`src/rtl/mmio_pkg.sv`:
```
// Shared definitions for the MMIO peripheral block: register offsets,
// STATUS/CTRL bit positions, display FSM state type and a byte-lane merge helper.
package mmio_pkg;

  localparam int unsigned DATA_W = 32;
  localparam int unsigned OFF_W  = 12;

  // Byte offsets within the decoded 4 KB page
  localparam logic [OFF_W-1:0] OFF_ID       = 12'h000;
  localparam logic [OFF_W-1:0] OFF_CTRL     = 12'h004;
  localparam logic [OFF_W-1:0] OFF_DISP_DAT = 12'h008;
  localparam logic [OFF_W-1:0] OFF_LED      = 12'h00C;
  localparam logic [OFF_W-1:0] OFF_STATUS   = 12'h010;
  localparam logic [OFF_W-1:0] OFF_GPO0     = 12'h014;
  localparam logic [OFF_W-1:0] OFF_CNT_LO   = 12'h020;
  localparam logic [OFF_W-1:0] OFF_CNT_HI   = 12'h024;

  localparam int unsigned STATUS_BUSY_BIT = 0;
  localparam int unsigned STATUS_OVR_BIT  = 1;
  localparam int unsigned CTRL_GO_BIT     = 0;

  typedef enum logic [0:0] {
    IDLE = 1'b0,
    SEND = 1'b1
  } disp_state_t;

  // Replace the bytes of old_v selected by en with the matching bytes of new_v
  function automatic logic [DATA_W-1:0] apply_lanes(input logic [DATA_W-1:0] old_v,
                                                    input logic [DATA_W-1:0] new_v,
                                                    input logic [3:0]        en);
    logic [DATA_W-1:0] r;
    for (int i = 0; i < 4; i++) begin
      r[8*i +: 8] = en[i] ? new_v[8*i +: 8] : old_v[8*i +: 8];
    end
    return r;
  endfunction

endpackage

```
`src/rtl/mmio_disp_fsm.sv`:
```
// Display valid/ready handshake: IDLE/SEND FSM, shadow data frozen at GO,
// sticky overrun flag for GO seen while a transfer is still pending.
// Ports: clk, Rst (sync, active-high), go, clr_ovr, dat_in (live DISP_DAT),
//        disp_ready in; disp_valid, disp_dat, busy_c (comb), overrun out.
module mmio_disp_fsm
  import mmio_pkg::*;
(
  input  logic              clk,
  input  logic              Rst,
  input  logic              go,
  input  logic              clr_ovr,
  input  logic [DATA_W-1:0] dat_in,
  input  logic              disp_ready,
  output logic              disp_valid,
  output logic [DATA_W-1:0] disp_dat,
  output logic              busy_c,
  output logic              overrun
);

  disp_state_t       state_q, state_d;
  logic              valid_q, valid_d;
  logic [DATA_W-1:0] shadow_q, shadow_d;
  logic              ovr_q, ovr_d;

  // State and output registers
  always_ff @(posedge clk) begin
    if (Rst) begin
      state_q  <= IDLE;
      valid_q  <= 1'b0;
      shadow_q <= '0;
      ovr_q    <= 1'b0;
    end else begin
      state_q  <= state_d;
      valid_q  <= valid_d;
      shadow_q <= shadow_d;
      ovr_q    <= ovr_d;
    end
  end

  // Next state; overrun set is applied after clear so set wins
  always_comb begin
    state_d  = state_q;
    shadow_d = shadow_q;
    ovr_d    = ovr_q;
    if (clr_ovr) ovr_d = 1'b0;
    unique case (state_q)
      IDLE: begin
        if (go) begin
          state_d  = SEND;
          shadow_d = dat_in;
        end
      end
      SEND: begin
        if (go)         ovr_d   = 1'b1;
        if (disp_ready) state_d = IDLE;
      end
      default: state_d = IDLE;
    endcase
    valid_d = (state_d == SEND);
  end

  assign disp_valid = valid_q;
  assign disp_dat   = shadow_q;
  assign busy_c     = (state_q == SEND);
  assign overrun    = ovr_q;

endmodule

```
`src/rtl/mmio_periph_ctrl.sv`:
```
// MMIO peripheral block on the data port: decodes one 4 KB page into ID, CTRL,
// DISP_DAT, LED, STATUS and NUM_GPO GPO registers, with 1-cycle read latency.
// Optional 64-bit cycle counter at 0x020/0x024 when MMIO_CYCLE_CNT_EN is defined.
// Ports: clk, Rst (sync, active-high); mem_wea/mem_en/mem_addr/mem_din bus in;
//        mmio_hit (comb), mmio_dout, mmio_rvalid read side; disp_valid/disp_ready/
//        disp_dat display handshake; led, gpo register outputs.
module mmio_periph_ctrl
  import mmio_pkg::*;
#(
  parameter logic [19:0] BASE_PAGE = 20'hAAAAA,
  parameter int unsigned LED_W     = 16,
  parameter int unsigned NUM_GPO   = 2,
  parameter logic [31:0] ID_VALUE  = 32'h4D494F32
) (
  input  logic              clk,
  input  logic              Rst,
  input  logic              mem_wea,
  input  logic [3:0]        mem_en,
  input  logic [31:0]       mem_addr,
  input  logic [31:0]       mem_din,
  output logic              mmio_hit,
  output logic [31:0]       mmio_dout,
  output logic              mmio_rvalid,
  output logic              disp_valid,
  input  logic              disp_ready,
  output logic [31:0]       disp_dat,
  output logic [LED_W-1:0]  led,
  output logic [((NUM_GPO == 0) ? 1 : NUM_GPO*32)-1:0] gpo
);

  localparam int unsigned GPO_N = (NUM_GPO == 0) ? 1 : NUM_GPO;

  logic              wr_c, rd_c, go_c, clr_ovr_c, busy_c, overrun;
  logic [OFF_W-1:0]  off_c;
  logic [9:0]        gpo_word_c;
  logic              gpo_sel_c;
  logic [31:0]       led_merge_c, rdata_c;
  logic              unused_bits;

  logic [LED_W-1:0]  led_q, led_d;
  logic [31:0]       disp_reg_q, disp_reg_d;
  logic [31:0]       gpo_q [GPO_N];
  logic [31:0]       gpo_d [GPO_N];
  logic [31:0]       mmio_dout_q, mmio_dout_d;
  logic              rvalid_q, rvalid_d;

  // Address decode; addr[1:0] do not participate
  assign mmio_hit   = (mem_addr[31:12] == BASE_PAGE) && (mem_en != 4'b0000);
  assign wr_c       = mmio_hit && mem_wea;
  assign rd_c       = mmio_hit && !mem_wea;
  assign off_c      = {mem_addr[11:2], 2'b00};
  assign gpo_word_c = 10'((off_c - OFF_GPO0) >> 2);
  assign gpo_sel_c  = (off_c >= OFF_GPO0) && (32'(gpo_word_c) < NUM_GPO);
  assign unused_bits = ^{mem_addr[1:0], led_merge_c};

`ifdef MMIO_CYCLE_CNT_EN
  logic [63:0] cnt_q, cnt_d;
  logic [31:0] snap_q, snap_d;

  // Free-running counter; reading the low word snapshots the high word
  always_comb begin
    cnt_d  = cnt_q + 64'd1;
    snap_d = snap_q;
    if (wr_c && off_c == OFF_CNT_LO) cnt_d  = '0;
    if (rd_c && off_c == OFF_CNT_LO) snap_d = cnt_q[63:32];
  end

  always_ff @(posedge clk) begin
    if (Rst) begin
      cnt_q  <= '0;
      snap_q <= '0;
    end else begin
      cnt_q  <= cnt_d;
      snap_q <= snap_d;
    end
  end
`endif

  // Byte-lane register writes, GO pulse and overrun clear strobe
  always_comb begin
    led_d       = led_q;
    disp_reg_d  = disp_reg_q;
    gpo_d       = gpo_q;
    go_c        = 1'b0;
    clr_ovr_c   = 1'b0;
    led_merge_c = apply_lanes(32'(led_q), mem_din, mem_en);
    if (wr_c) begin
      case (off_c)
        OFF_CTRL:     go_c       = mem_en[0] && mem_din[CTRL_GO_BIT];
        OFF_DISP_DAT: disp_reg_d = apply_lanes(disp_reg_q, mem_din, mem_en);
        OFF_LED:      led_d      = led_merge_c[LED_W-1:0];
        OFF_STATUS:   clr_ovr_c  = mem_en[0] && mem_din[STATUS_OVR_BIT];
        default:      ;
      endcase
    end
    for (int k = 0; k < int'(NUM_GPO); k++) begin
      if (wr_c && gpo_sel_c && gpo_word_c == 10'(k)) begin
        gpo_d[k] = apply_lanes(gpo_q[k], mem_din, mem_en);
      end
    end
  end

  // Read mux; unmapped and write-only offsets return 0
  always_comb begin
    rdata_c = '0;
    case (off_c)
      OFF_ID:       rdata_c = ID_VALUE;
      OFF_DISP_DAT: rdata_c = disp_reg_q;
      OFF_LED:      rdata_c = 32'(led_q);
      OFF_STATUS: begin
        rdata_c[STATUS_BUSY_BIT] = busy_c;
        rdata_c[STATUS_OVR_BIT]  = overrun;
      end
`ifdef MMIO_CYCLE_CNT_EN
      OFF_CNT_LO:   rdata_c = cnt_q[31:0];
      OFF_CNT_HI:   rdata_c = snap_q;
`endif
      default:      rdata_c = '0;
    endcase
    for (int k = 0; k < int'(NUM_GPO); k++) begin
      if (gpo_sel_c && gpo_word_c == 10'(k)) rdata_c = gpo_q[k];
    end
    mmio_dout_d = rd_c ? rdata_c : mmio_dout_q;
    rvalid_d    = rd_c;
  end

  always_ff @(posedge clk) begin
    if (Rst) begin
      led_q       <= '0;
      disp_reg_q  <= '0;
      mmio_dout_q <= '0;
      rvalid_q    <= 1'b0;
      for (int k = 0; k < int'(GPO_N); k++) gpo_q[k] <= '0;
    end else begin
      led_q       <= led_d;
      disp_reg_q  <= disp_reg_d;
      mmio_dout_q <= mmio_dout_d;
      rvalid_q    <= rvalid_d;
      gpo_q       <= gpo_d;
    end
  end

  mmio_disp_fsm u_disp_fsm (
    .clk        (clk),
    .Rst        (Rst),
    .go         (go_c),
    .clr_ovr    (clr_ovr_c),
    .dat_in     (disp_reg_q),
    .disp_ready (disp_ready),
    .disp_valid (disp_valid),
    .disp_dat   (disp_dat),
    .busy_c     (busy_c),
    .overrun    (overrun)
  );

  // Flatten GPO registers onto the output bus
  always_comb begin
    gpo = '0;
    for (int k = 0; k < int'(NUM_GPO); k++) gpo[32*k +: 32] = gpo_q[k];
  end

  assign led         = led_q;
  assign mmio_dout   = mmio_dout_q;
  assign mmio_rvalid = rvalid_q;

endmodule

```
`config.mk`:
```
export PLATFORM = asap7
export DESIGN_NAME = mmio_periph_ctrl
export DESIGN_NICKNAME = d
export VERILOG_FILES = /design/src/rtl/mmio_pkg.sv /design/src/rtl/mmio_disp_fsm.sv /design/src/rtl/mmio_periph_ctrl.sv
export SDC_FILE = /design/constraint.sdc
export NUM_CORES = 1
export LEC_CHECK = 0
export BUFFER_PORTS_ARGS = -buffer_cell BUFx2_ASAP7_75t_R
export CAP_MARGIN = 20
export CELL_PAD_IN_SITES_DETAIL_PLACEMENT = 1
export CELL_PAD_IN_SITES_GLOBAL_PLACEMENT = 1
export CORE_MARGIN = 3
export CORE_UTILIZATION = 45
export CORNER = TC
export CTS_BUF_LIST = BUFx4_ASAP7_75t_R
export DETAILED_ROUTE_END_ITERATION = 8
export PLACE_DENSITY = 0.91
export SETUP_SLACK_MARGIN = 30.0
export SLEW_MARGIN = 20
export SYNTH_ARGS = -nofsm -noshare
export SYNTH_HDL_FRONTEND = slang
export SYNTH_SLANG_ARGS = --single-unit
```
`constraint.sdc`:
```
# times in ps, capacitances in fF
create_clock -name clk -period 671 [get_ports clk]
set_input_delay 0 -clock clk [delete_from_list [all_inputs] [get_ports clk]]
set_output_delay 0 -clock clk [all_outputs]
set_load 1 [all_outputs]
```
# Yosys cells after proc, flatten, opt, wreduce, memory -nomap -nowiden
# Index checks and enable logic that the tools add are counted.
[totals]
ff_bits = 179
out_inout_bits = 147
word_cells = 73
[op_classes]
n_eq_ne = 6
addsub = 1
bitwise_logic = 1
reduce_logical = 30
mux = 14
magnitude_cmp = 2
[op_table]
columns = ["op", "count"]
rows = [
  ["$pmux W30 S3", 1],
  ["$mux W32", 2],
  ["$eq A10 B1 Y1 const B", 2],
  ["$eq A10 B2 Y1 const B", 2],
  ["$eq A20 B20 Y1 const B", 1],
  ["$reduce_and A2 Y1", 9],
  ["$reduce_and A3 Y1", 6],
  ["$ge A12 B5 Y1 const B", 1],
  ["$logic_not A12 Y1", 1],
  ["$sub A12 B5 Y12 const B", 1],
  ["$logic_and A1 B1 Y1", 11],
  ["$eq A10 B3 Y1 const B", 1],
  ["$logic_not A10 Y1", 1],
  ["$lt A10 B2 Y1 const B", 1],
  ["$mux W1", 9],
  ["$pmux W2 S4", 1],
  ["$reduce_bool A4 Y1", 1],
  ["$pmux W1 S2", 1],
  ["$logic_not A1 Y1", 1],
  ["$not A1 Y1", 1],
]

# Logic depth before layout (Yosys ltp)
# Gate-level depths: netlist of the first run.
[logic_depth]
ltp_word = 7
ltp_mapped = 9

# Modules after synthesis
# Synthesis of the first run repeated with hierarchy kept, for this count alone.
[hier_totals]
cells_unflattened = 964
hier_area_um2 = 124.455
[modules_own_cells]
columns = ["module", "cells_per_inst", "area_each_um2", "n_inst"]
rows = [
  ["mmio_periph_ctrl", 814, 104.874, 1],
  ["mmio_disp_fsm", 150, 19.581, 1],
]

# Least setup slack after synthesis of the first run
# OpenSTA, ideal clock, no wires.
[synth_path]
path_kind = "input -> register"
from = "input mem_addr[24]"
to = "register gpo_q, in the netlist gpo[7]"
slack_ps = 375.2
path_stages = 8
arrival_ps = 275.7
path_cell_list = "OR4x1 -> OR5x1 -> OR5x1 -> OR2x2 -> BUFx6f -> BUFx12f -> NAND2x1 -> OA211x2"
[synth_via]
elab_chain_len = 6
[synth_lines]
columns = ["element", "line", "text"]
rows = [
  ["start: declaration", "mmio_periph_ctrl.sv:19", "input logic [31:0] mem_addr,"],
  ["$eq A20 B20 Y1", "mmio_periph_ctrl.sv:48", "assign mmio_hit = (mem_addr[31:12] == BASE_PAGE) && (mem_en != 4'b0000);"],
  ["$logic_and A1 B1 Y1", "mmio_periph_ctrl.sv:48", ""],
  ["$logic_and A1 B1 Y1", "mmio_periph_ctrl.sv:49", "assign wr_c = mmio_hit && mem_wea;"],
  ["$logic_and A1 B1 Y1 (2 in series)", "mmio_periph_ctrl.sv:97", "if (wr_c && gpo_sel_c && gpo_word_c == 10'(k)) begin"],
  ["$reduce_and A2 Y1 (no source line)", "n/a", ""],
  ["end signal: assignment", "mmio_periph_ctrl.sv:139", "gpo_q <= gpo_d;"],
  ["end: declaration", "mmio_periph_ctrl.sv:42", "logic [31:0] gpo_q [GPO_N];"],
]
# No other way between the ends.
# A chain may end at the register's enable or synchronous reset.

# Worst setup path in the final report of the first run
[layout_path]
from = "input mem_addr[6]"
to = "register gpo_q, in the netlist gpo[14]"
[layout_via]
elab_chain_len = 6
[layout_lines]
columns = ["element", "line", "text"]
rows = [
  ["$sub A12 B5 Y12", "mmio_periph_ctrl.sv:52", "assign gpo_word_c = 10'((off_c - OFF_GPO0) >> 2);"],
  ["$lt A10 B2 Y1", "mmio_periph_ctrl.sv:53", "assign gpo_sel_c = (off_c >= OFF_GPO0) && (32'(gpo_word_c) < NUM_GPO);"],
  ["$logic_and A1 B1 Y1", "mmio_periph_ctrl.sv:53", ""],
  ["$logic_and A1 B1 Y1", "mmio_periph_ctrl.sv:97", ""],
  ["$logic_and A1 B1 Y1 (*)", "mmio_periph_ctrl.sv:97", ""],
  ["$reduce_and A2 Y1 (no source line) (*)", "n/a", ""],
]
# Every way passes the cells marked *; elsewhere a longest branch is shown, timed or not.

==> flow_summary_export.csv, run 1 <==
group,metric,value,unit
route,first_pass_iters,5,
worst_setup_path,reg2reg_slack,399,ps
worst_setup_path,endpoint_kind,"register",
run,maxCapViolations,0,
route,postRouteAntennaNets,0,
worst_setup_path,worstPathCellList,"BUFx2 > OR4x1 > OR4x1 > OR4x1 > OR2x2 > NAND2x1 > OA211x2 > BUFx2",
layout,fin_cells,1399,
clocking,path_clk_slew,31,ps
place,numPortBuffers,216,
logic_synthesis,synth_warnings,1,
layout,drive_above_1_share,50.7,%
route,drt-vias-per-instance,7.18,
logic_synthesis,avgSynthCellArea,0.128,µm²
floorplan,die_w,22.5,µm
route,wire_per_inst,2.76,µm
power,vdd_drop_max,1.61,mV
global_routing,grt_pass1_vias,9633,
route,vias,10000,
worst_setup_path,cp_slowest_cell,"OR4x1",
timing,setup_viol,0,
timing,final.period_utilization,50.7,%
clocking,clock_sinks,179,
timing,rsz0062_at_grt,"no",
place,placed_area,135,µm²
clocking,cts_buffer_depth,2,
floorplan,dieArea,504,µm²
place,dp_cells,1223,
logic_synthesis,synth_common_cells,"INVx1, DFFHQNx1, OA211x2",
layout,nets,1339,
global_routing,grt_pass1_wl,5690,µm
worst_setup_path,crit_path_max_incr_delay,115,ps
worst_setup_path,startpoint_type,"primary input",
timing,drv_slew,0,
logic_synthesis,yosysSeqAreaShare,42.8,%
timing,tightest_slew,247,ps
floorplan,initial_utilization,45.8,%
layout,antenna_cells,0,
worst_setup_path,path_max_fanout,21,
timing,slew_headroom,22.9,%
floorplan,die_height,22.5,µm
worst_setup_path,cp_top_family,"simple AND/OR/NAND/NOR gates",
route,wirelength,3870,µm
global_routing,grt_max_degree,54,
status,status,"finished clean",
floorplan,fp-row-count,60,
power,power_density,3580,nW/µm²
clocking,cts_resized,0,
timing,skew,7.80,ps
floorplan,core,266,µm²
timing,timing.final.crit_period,341,ps
worst_setup_path,worst-path-buf-inv,2,
logic_synthesis,synth.most_common_cell,"INVx1",
logic_synthesis,yosysTopAreaCellShare,42.8,%
worst_setup_path,crit_arrival,406,ps
logic_synthesis,ys_ff_latch,179,
worst_setup_path,path_class,"primary input to register",
logic_synthesis,syn_inst,952,
clocking,clockRootBuffer,"BUFx4",
place,gp_congestion,0.536,
clocking,numCtsBuffers,17,
clocking,clk-insertion-delay-late,81,ps
logic_synthesis,syn-cell-area,122,µm²
place,hpwl,2630,µm
floorplan,io_pins,219,
power,p_leak,153,nW
timing,setup_tns,0,ps
timing,hold_viol,0,
worst_setup_path,cp.required,737,ps
worst_setup_path,cp_common_cell,"OR4x1",
route,drc,0,
global_routing,grt_usage,8.95,%
logic_synthesis,synth.distinct_cells,30,
worst_hold_path,hold_class,"primary input to register",
logic_synthesis,synthTopCellsByArea,"DFFHQNx1, OA211x2, NAND2x1, INVx1, OR2x2",
logic_synthesis,syn-num-nets,1024,
clocking,h-tree-depth,4,
layout,final_cell_area,149,µm²
layout,fillCellCount,1991,
logic_synthesis,yosys.area.top_type,"DFFHQNx1",
global_routing,globalRouteOverflowTotal,0,
timing,max_freq,2940,MHz
route,drtIter0Drc,226,
logic_synthesis,ys_dominant_reg_cell,"DFFHQNx1",
layout,synthToLayoutAreaGrowth,22.1,%
clocking,cts_tree,"built",
logic_synthesis,async_flop_share,0,%
==> cell type report <==
type | count | area [µm²] | area share (%)
Tap cell | 120 | 3.50 | 2.35
Inverter | 192 | 8.44 | 5.67
Clock buffer | 19 | 1.94 | 1.30
Sequential cell | 179 | 52.2 | 35.1
Timing Repair Buffer | 369 | 27.5 | 18.5
Clock inverter | 12 | 1.44 | 0.970
Multi-Input combinational cell | 508 | 53.8 | 36.2
==> cell families (layout without fill, tap and decap cells) <==
kind of cell,Yosys count,after routing,share of synthesized area [%]
AO/OA/AOI/OAI,239,239,24.0
AND/OR/NAND/NOR,269,269,20.1
flip-flops,179,179,42.8
buffers and inverters,265,592,13.0
==> final timing paths <==
kind / depth (start not counted) / to / startpoint
max: 8 / gpo[14]$_SDFFE_PP0P_ / mem_addr[6]
min: 6 / mmio_dout[1]$_SDFFE_PP0P_ / mem_en[3]
max reg2reg: 5 / u_disp_fsm.disp_dat[12]$_SDFFE_PP0P_ / u_disp_fsm.disp_valid$_SDFF_PP0_
min reg2reg: 1 / mmio_dout[11]$_SDFFE_PP0P_ / mmio_dout[11]$_SDFFE_PP0P_
==> where the power goes <==
group          switching, mW  internal [mW]
Sequential      0.0000000271          0.313
Clock                  0.125         0.0619
Combinational         0.0160         0.0162
Total                  0.141          0.391
==> sequential cells by signal (all words and copies together) (netlist names) <==
name,cells
u_disp_fsm.overrun,1
mmio_rvalid,1
u_disp_fsm.disp_valid,1
disp_reg_q,32
gpo,64
u_disp_fsm.disp_dat,32
mmio_dout,32
led,16
==> worst register-to-register path: stages, from the launching register on <==
cell and delay (ps):
DFFHQNx1 69, INVx1 17, OR4x1 39, BUFx3 38
NAND2x1 62, OA211x2 32
==> stage by stage <==
step	hold slack, ps	power, mW	utilization, %	setup slack, ps
finish	3.08	0.532	56.0	330
global route	0.0138	0.542	56.0	328
CTS	0.0738	0.530	55.9	342
detailed placement	29.8	0.348	50.7	256
global placement	28.9	0.347	50.5	257
floorplan	14.0	0.337	-	375
==> timing repair <==
item,CTS,global route
hold buffers,142,3
endpoints found under the hold margin,133,5
setup buffers,0,0
==> metal layers <==
metal	routed length [µm]	up-vias	track usage [%]
M2	1350	5422	17.9
M5	184	2	2.91
M6	0	0	0
M3	1850	664	18.3
M1	-	3814	-
M7	0	-	0
M4	479	146	4.51
==> layout by cell type, fill, tap and decap left out, drive strengths merged <==
| master | instances |
|---|---|
| AND2 | 2 |
| AND3 | 1 |
| AND4 | 2 |
| AO21 | 1 |
| AO32 | 12 |
| AOI21 | 3 |
| AOI211 | 6 |
| AOI221 | 11 |
| BUF | 388 |
| CKINVDC | 1 |
| DFFHQN | 179 |
| INV | 203 |
| NAND2 | 158 |
| NAND3 | 1 |
| NOR2 | 15 |
| NOR3 | 3 |
| OA21 | 22 |
| OA211 | 172 |
| OA22 | 1 |
| OA222 | 6 |
| OA31 | 1 |
| OAI21 | 4 |
| OR2 | 42 |
| OR3 | 11 |
| OR4 | 22 |
| OR5 | 12 |
(Power assumes the default switching activity.)
==> run 2: changes to the inputs <==
CORE_UTILIZATION = 39   (was 45)
PLACE_DENSITY = 0.85   (was 0.91)
clock period = 310 ps   (was 671 ps; I/O delays follow)
==> run 2 against run 1 <==
Effect of this change:
- total power up 110%
- die area up 11%
- sequential power rose by 120%
- largest cell class unchanged
==> flow_summary_export.csv, run 2 (same netlist as run 1, synthesis figures left out) <==
group,metric,value,unit
place,hpwl,2780,µm
route,vias,10000,
route,wirelength,3860,µm
run,maxCapViolations,0,
worst_setup_path,endpoint_kind,"register",
global_routing,grt_pass1_vias,9593,
worst_hold_path,hold_class,"primary input to register",
worst_setup_path,startpoint_type,"primary input",
worst_hold_path,min-delay-start,"mem_din[19]",
timing,max_freq,3990,MHz
floorplan,core,304,µm²
place,numPortBuffers,216,
timing,rsz0062_at_grt,"no",
timing,skew,5.97,ps
global_routing,grt_util_m2,16.0,%
place,placed_area,138,µm²
layout,final_cell_mix,"BUFx2, INVx1, DFFHQNx1, OA211x2, NAND2x1",
layout,nets,1367,
route,drtIter0Drc,178,
clocking,numCtsBuffers,17,
layout,final_cell_area,152,µm²
timing,timing.final.crit_period,251,ps
power,netSwitchingFraction,25.3,%
global_routing,globalRouteOverflowTotal,0,
worst_hold_path,whs_endpoint,"gpo[19]$_SDFFE_PP0P_",
power,p_comb_share,6.2,%
timing,setup_viol,0,
route,wire_per_inst,2.69,µm
layout,antenna_cells,0,
floorplan,fp-row-count,64,
floorplan,io_pins,219,
clocking,clk-insertion-delay-late,79,ps
route,first_pass_iters,4,
floorplan,dieArea,561,µm²
power,p_leak,159,nW
floorplan,die_height,23.7,µm
global_routing,busiest_layer,"M3",
power,vdd_drop_max,2.26,mV
power,p_switching,0.286,mW
clocking,cts_resized,0,
global_routing,grt_max_degree,51,
place,gp_congestion,0.548,
timing,tightest_slew,111,ps
clocking,clockRootBuffer,"BUFx4",
worst_setup_path,crit_arrival,314,ps
layout,drive_above_1_share,51.8,%
clocking,cts_buffer_depth,2,
layout,synthToLayoutAreaGrowth,24.3,%
timing,slew_headroom,65.4,%
worst_setup_path,r2r-start,"u_disp_fsm.disp_valid$_SDFF_PP0_",
global_routing,grt_usage,8.04,%
clocking,h-tree-depth,4,
floorplan,initial_utilization,40.1,%
clocking,path_clk_slew,30,ps
status,status,"finished clean",
worst_hold_path,min_path_cells,5,
worst_setup_path,path_max_fanout,16,
route,drc,0,
worst_setup_path,reg2reg_slack,74,ps
route,postRouteAntennaNets,0,
timing,hold_viol,0,
timing,final.period_utilization,80.9,%
global_routing,grt_pass1_wl,5620,µm
layout,largest_register_ffs,64,
worst_setup_path,path_class,"primary input to register",
power,power.total,1.13,mW
route,drt-vias-per-instance,7.00,
power,power_density,7440,nW/µm²
timing,drv_slew,0,
layout,final_common_cell,"BUFx2",
floorplan,die_w,23.7,µm
power,internal_power,0.842,mW
worst_setup_path,cp.required,373,ps
global_routing,use_m4,3.67,%
global_routing,gr-usage-m3,16.6,%
clocking,cts_tree,"built",
power,pwr-share-seq,60.1,%
layout,fillCellCount,2164,
power,pwr-share-clk,33.7,%
worst_setup_path,reg2reg_depth,6,
clocking,clock_sinks,179,
worst_setup_path,r2r-end,"u_disp_fsm.disp_dat[8]$_SDFFE_PP0P_",
## run 2: worst max-delay path by stage
stage / startpoint / endpoint / slack, ps
detailed placement: mem_addr[24] / mmio_dout[26]$_SDFFE_PP0P_ / -1
CTS: mem_addr[9] / disp_reg_q[22]$_SDFFE_PP0P_ / 69
finish: mem_addr[24] / disp_reg_q[2]$_SDFFE_PP0P_ / 59
global route: mem_addr[9] / disp_reg_q[17]$_SDFFE_PP0P_ / 61
floorplan: mem_addr[24] / disp_reg_q[5]$_SDFFE_PP0P_ / 29
global placement: mem_addr[24] / mmio_dout[27]$_SDFFE_PP0P_ / 1
## run 2: worst max-delay path, cell delays in order
cell and delay [ps]:
BUFx2 16, OR4x1 37, OR5x1 61, OR5x1 67, OR2x2 58, NAND2x1 22, OA211x2 29, BUFx2 18
## run 2: timing repair
item                                   CTS  global route
hold buffers                           137             8
endpoints found under the hold margin  140            15
setup buffers                            0             0
## run 2: cell type report
type / count / area [µm²] / area share, %
Clock buffer: 19 / 1.94 / 1.28
Clock inverter: 13 / 1.08 / 0.712
Inverter: 192 / 8.44 / 5.57
Multi-Input combinational cell: 508 / 53.8 / 35.5
Sequential cell: 179 / 52.2 / 34.4
Tap cell: 128 / 3.73 / 2.46
Timing Repair Buffer: 397 / 30.3 / 20.0
## run 2: power groups by stage
stage / combinational, mW / clock, mW / sequential, mW
6_report: 0.0703 / 0.380 / 0.678
5_1_grt: 0.0739 / 0.402 / 0.677
4_1_cts: 0.0678 / 0.381 / 0.678
3_5_place_dp: 0.0458 / 0 / 0.708
3_3_place_gp: 0.0453 / 0 / 0.708
2_1_floorplan: 0.0205 / 0 / 0.708
## run 2: through the flow
| stage | std cells | hold slack, ps | setup WS, ps | TNS [ps] | util, % |
|---|---|---|---|---|---|
| after detailed placement | 1259 | 30.3 | -1.47 | -8.31 | 45.4 |
| after floorplan | 952 | 14.0 | 29.5 | 0 | - |
| after CTS | 1428 | 0.0586 | 68.9 | 0 | 49.6 |
| after global routing | 1436 | 0.0640 | 60.7 | 0 | 49.8 |
| final | 1436 | 4.62 | 59.2 | 0 | 49.8 |
| after global placement | 1259 | 29.4 | 1.09 | 0 | 45.4 |
## run 2: per-layer routing
layer	vias up	routed length (µm)
M6	0	0
M1	3871	-
M7	-	0
M3	589	1870
M2	5447	1370
M5	0	184
M4	141	431
==> run 3: changes to the inputs <==
ABC_AREA = 1   (was unset)
CORE_UTILIZATION = 45   (was 39)
PLACE_DENSITY = 0.89   (was 0.85)
clock period = 260 ps   (was 310 ps; I/O delays follow)
==> run 3 against run 2 <==
Effect of this change:
- largest power group unchanged
- sequential cell count unchanged
- clock-buffer cell count down 1
- highest routed layer unchanged
- core utilization up 7.8 points
- worst hold slack worse by 2.1 ps
- via count up 22%
- clock power up 20%
- non-clock buffer count up 78
- total power up 22%
- sequential share of layout area down 7.1 points
- combinational power up 56%
- sequential power up 19%
==> flow_summary_export.csv, run 3 <==
group,metric,value,unit
status,status,"finished clean",
logic_synthesis,yosysSeqAreaShare,34.4,%
logic_synthesis,yosysTopAreaCellShare,34.4,%
floorplan,initial_utilization,45.8,%
timing,final.period_utilization,88.1,%
place,dp_cells,1584,
worst_hold_path,hold_class,"primary input to register",
timing,max_freq,4370,MHz
logic_synthesis,syn-cell-area,152,µm²
timing,rsz0062_at_grt,"yes",
route,drtIter0Drc,132,
timing,fin_ws,31.0,ps
global_routing,grt_pass1_vias,12200,
worst_setup_path,cp_slowest_cell,"NAND2x2",
power,vdd_drop_max,3.32,mV
floorplan,core,331,µm²
power,power_density,7200,nW/µm²
logic_synthesis,ys_dominant_reg_cell,"DFFHQNx1",
timing,timing.final.crit_period,229,ps
clocking,cts_buffer_depth,2,
place,dp_slack,-19.5,ps
worst_setup_path,worst-path-buf-inv,4,
clocking,path_clk_slew,33,ps
global_routing,grt_usage,9.56,%
place,hpwl,3390,µm
power,power.total,1.37,mW
timing,skew,6.42,ps
logic_synthesis,async_flop_share,0,%
worst_setup_path,worstPathCellList,"BUFx2 > NOR2x2 > OAI21x1 > OAI21x1 > NAND2x2 > NOR2x2 > NAND2x2 > INVx2 > NAND2x2 > NOR2x1 > BUFx2 > NOR2x1 > BUFx2",
clocking,h-tree-depth,4,
timing,setup_viol,0,
layout,final_cell_mix,"BUFx2, INVx1, DFFHQNx1, NAND2x1, AOI21x1",
timing,hold_viol,0,
clocking,clockRootBuffer,"BUFx4",
timing,drv_slew,0,
clocking,numCtsBuffers,17,
route,wirelength,4770,µm
logic_synthesis,syn-num-nets,1296,
clocking,clk-insertion-delay-late,80,ps
place,numPortBuffers,216,
logic_synthesis,avgSynthCellArea,0.124,µm²
floorplan,die_w,24.4,µm
worst_setup_path,path_max_fanout,8,
clocking,cts_tree,"built",
timing,slew_headroom,59.4,%
logic_synthesis,yosys.area.top_type,"DFFHQNx1",
logic_synthesis,synthTopCellsByArea,"DFFHQNx1, AOI21x1, NAND3x1, NAND2x1, NOR2x1",
layout,nets,1718,
worst_setup_path,cp_top_family,"simple AND/OR/NAND/NOR gates",
worst_setup_path,crit_arrival,293,ps
logic_synthesis,ys_ff_latch,179,
layout,largest_register_ffs,64,
global_routing,grt_pass1_wl,7080,µm
route,drt-vias-per-instance,6.83,
timing,tightest_slew,130,ps
route,wire_per_inst,2.66,µm
global_routing,globalRouteOverflowTotal,0,
floorplan,dieArea,593,µm²
global_routing,grt_max_degree,38,
layout,synthToLayoutAreaGrowth,25.8,%
layout,fin_cells,1793,
place,gp_congestion,0.563,
layout,antenna_cells,0,
layout,drive_above_1_share,36.2,%
route,first_pass_iters,4,
worst_setup_path,path_class,"primary input to register",
route,postRouteAntennaNets,0,
clocking,clock_sinks,179,
floorplan,die_height,24.4,µm
power,p_leak,193,nW
layout,final_common_cell,"BUFx2",
logic_synthesis,synth.distinct_cells,23,
logic_synthesis,synth_warnings,1,
logic_synthesis,synth.most_common_cell,"INVx1",
worst_setup_path,cp.required,324,ps
logic_synthesis,syn_inst,1224,
route,drc,0,
route,vias,12200,
run,maxCapViolations,0,
worst_setup_path,endpoint_kind,"register",
worst_setup_path,startpoint_type,"primary input",
worst_setup_path,crit_path_max_incr_delay,46,ps
logic_synthesis,synth_common_cells,"INVx1, DFFHQNx1, AOI21x1, NAND2x1, NOR2x1",
floorplan,fp-row-count,67,
floorplan,io_pins,219,
==> run 3: final timing paths <==
kind                                        start                                   end  slack [ps]  cells after the start
min reg2reg  u_disp_fsm.disp_dat[20]$_SDFFE_PP0P_  u_disp_fsm.disp_dat[20]$_SDFFE_PP0P_          62                      3
max                                   mem_addr[3]                  gpo[19]$_SDFFE_PP0P_          31                     13
min                                    mem_din[2]                   led[2]$_SDFFE_PP0P_           2                      5
max reg2reg      u_disp_fsm.disp_valid$_SDFF_PP0_      u_disp_fsm.disp_valid$_SDFF_PP0_          54                      6
==> run 3: through the flow <==
step | util [%] | hold slack [ps] | TNS (ps) | area (µm²)
floorplan | - | 8.60 | 0 | 152
global placement | 52.6 | 33.0 | -126 | 174
detailed placement | 52.6 | 33.3 | -577 | 174
CTS | 57.5 | 0.250 | 0 | 190
global route | 57.6 | 0.0103 | 0 | 191
finish | 57.6 | 2.47 | 0 | 191
==> run 3: final cells by class <==
type                            count  area [µm²]
Multi-Input combinational cell    770        84.3
Clock inverter                     14        1.31
Timing Repair Buffer              475        38.2
Fill cell                        2512         140
Inverter                          203        8.97
Clock buffer                       18        1.84
Tap cell                          134        3.91
Sequential cell                   179        52.2
==> run 3: power breakdown <==
part	switching (mW)	internal [mW]
clock network	0.309	0.147
logic	0.0615	0.0480
registers	0.0000000966	0.808
==> run 3: per-layer routing <==
| layer | up-vias | routed length (µm) | track usage (%) |
|---|---|---|---|
| M7 | - | 0 | 0 |
| M6 | 0 | 0 | 0 |
| M5 | 0 | 205 | 2.53 |
| M4 | 151 | 535 | 4.10 |
| M3 | 689 | 2370 | 20.4 |
| M2 | 6691 | 1660 | 19.2 |
| M1 | 4714 | - | - |
==> run 3: kinds of logic after synthesis <==
| kind of cell | after synthesis | share of synthesized area (%) |
|---|---|---|
| simple gates | 455 | 32.0 |
| compound gates | 315 | 23.6 |
| buf+inv | 275 | 9.99 |
| flops | 179 | 34.4 |
==> run 3: what timing repair did <==
action                                  4_1_cts  5_1_grt
endpoints found under the setup margin        1       11
pin swaps                                     0        2
hold buffers                                172        1
setup buffers                                 0        3
gates resized for setup                       5        0
endpoints found under the hold margin       130        1
cloned                                        1        0
==> run 3: worst min-delay path: cells and delay by family <==
kind	cells	cell delay, ps
buf+inv	3	54
simple gates	2	46
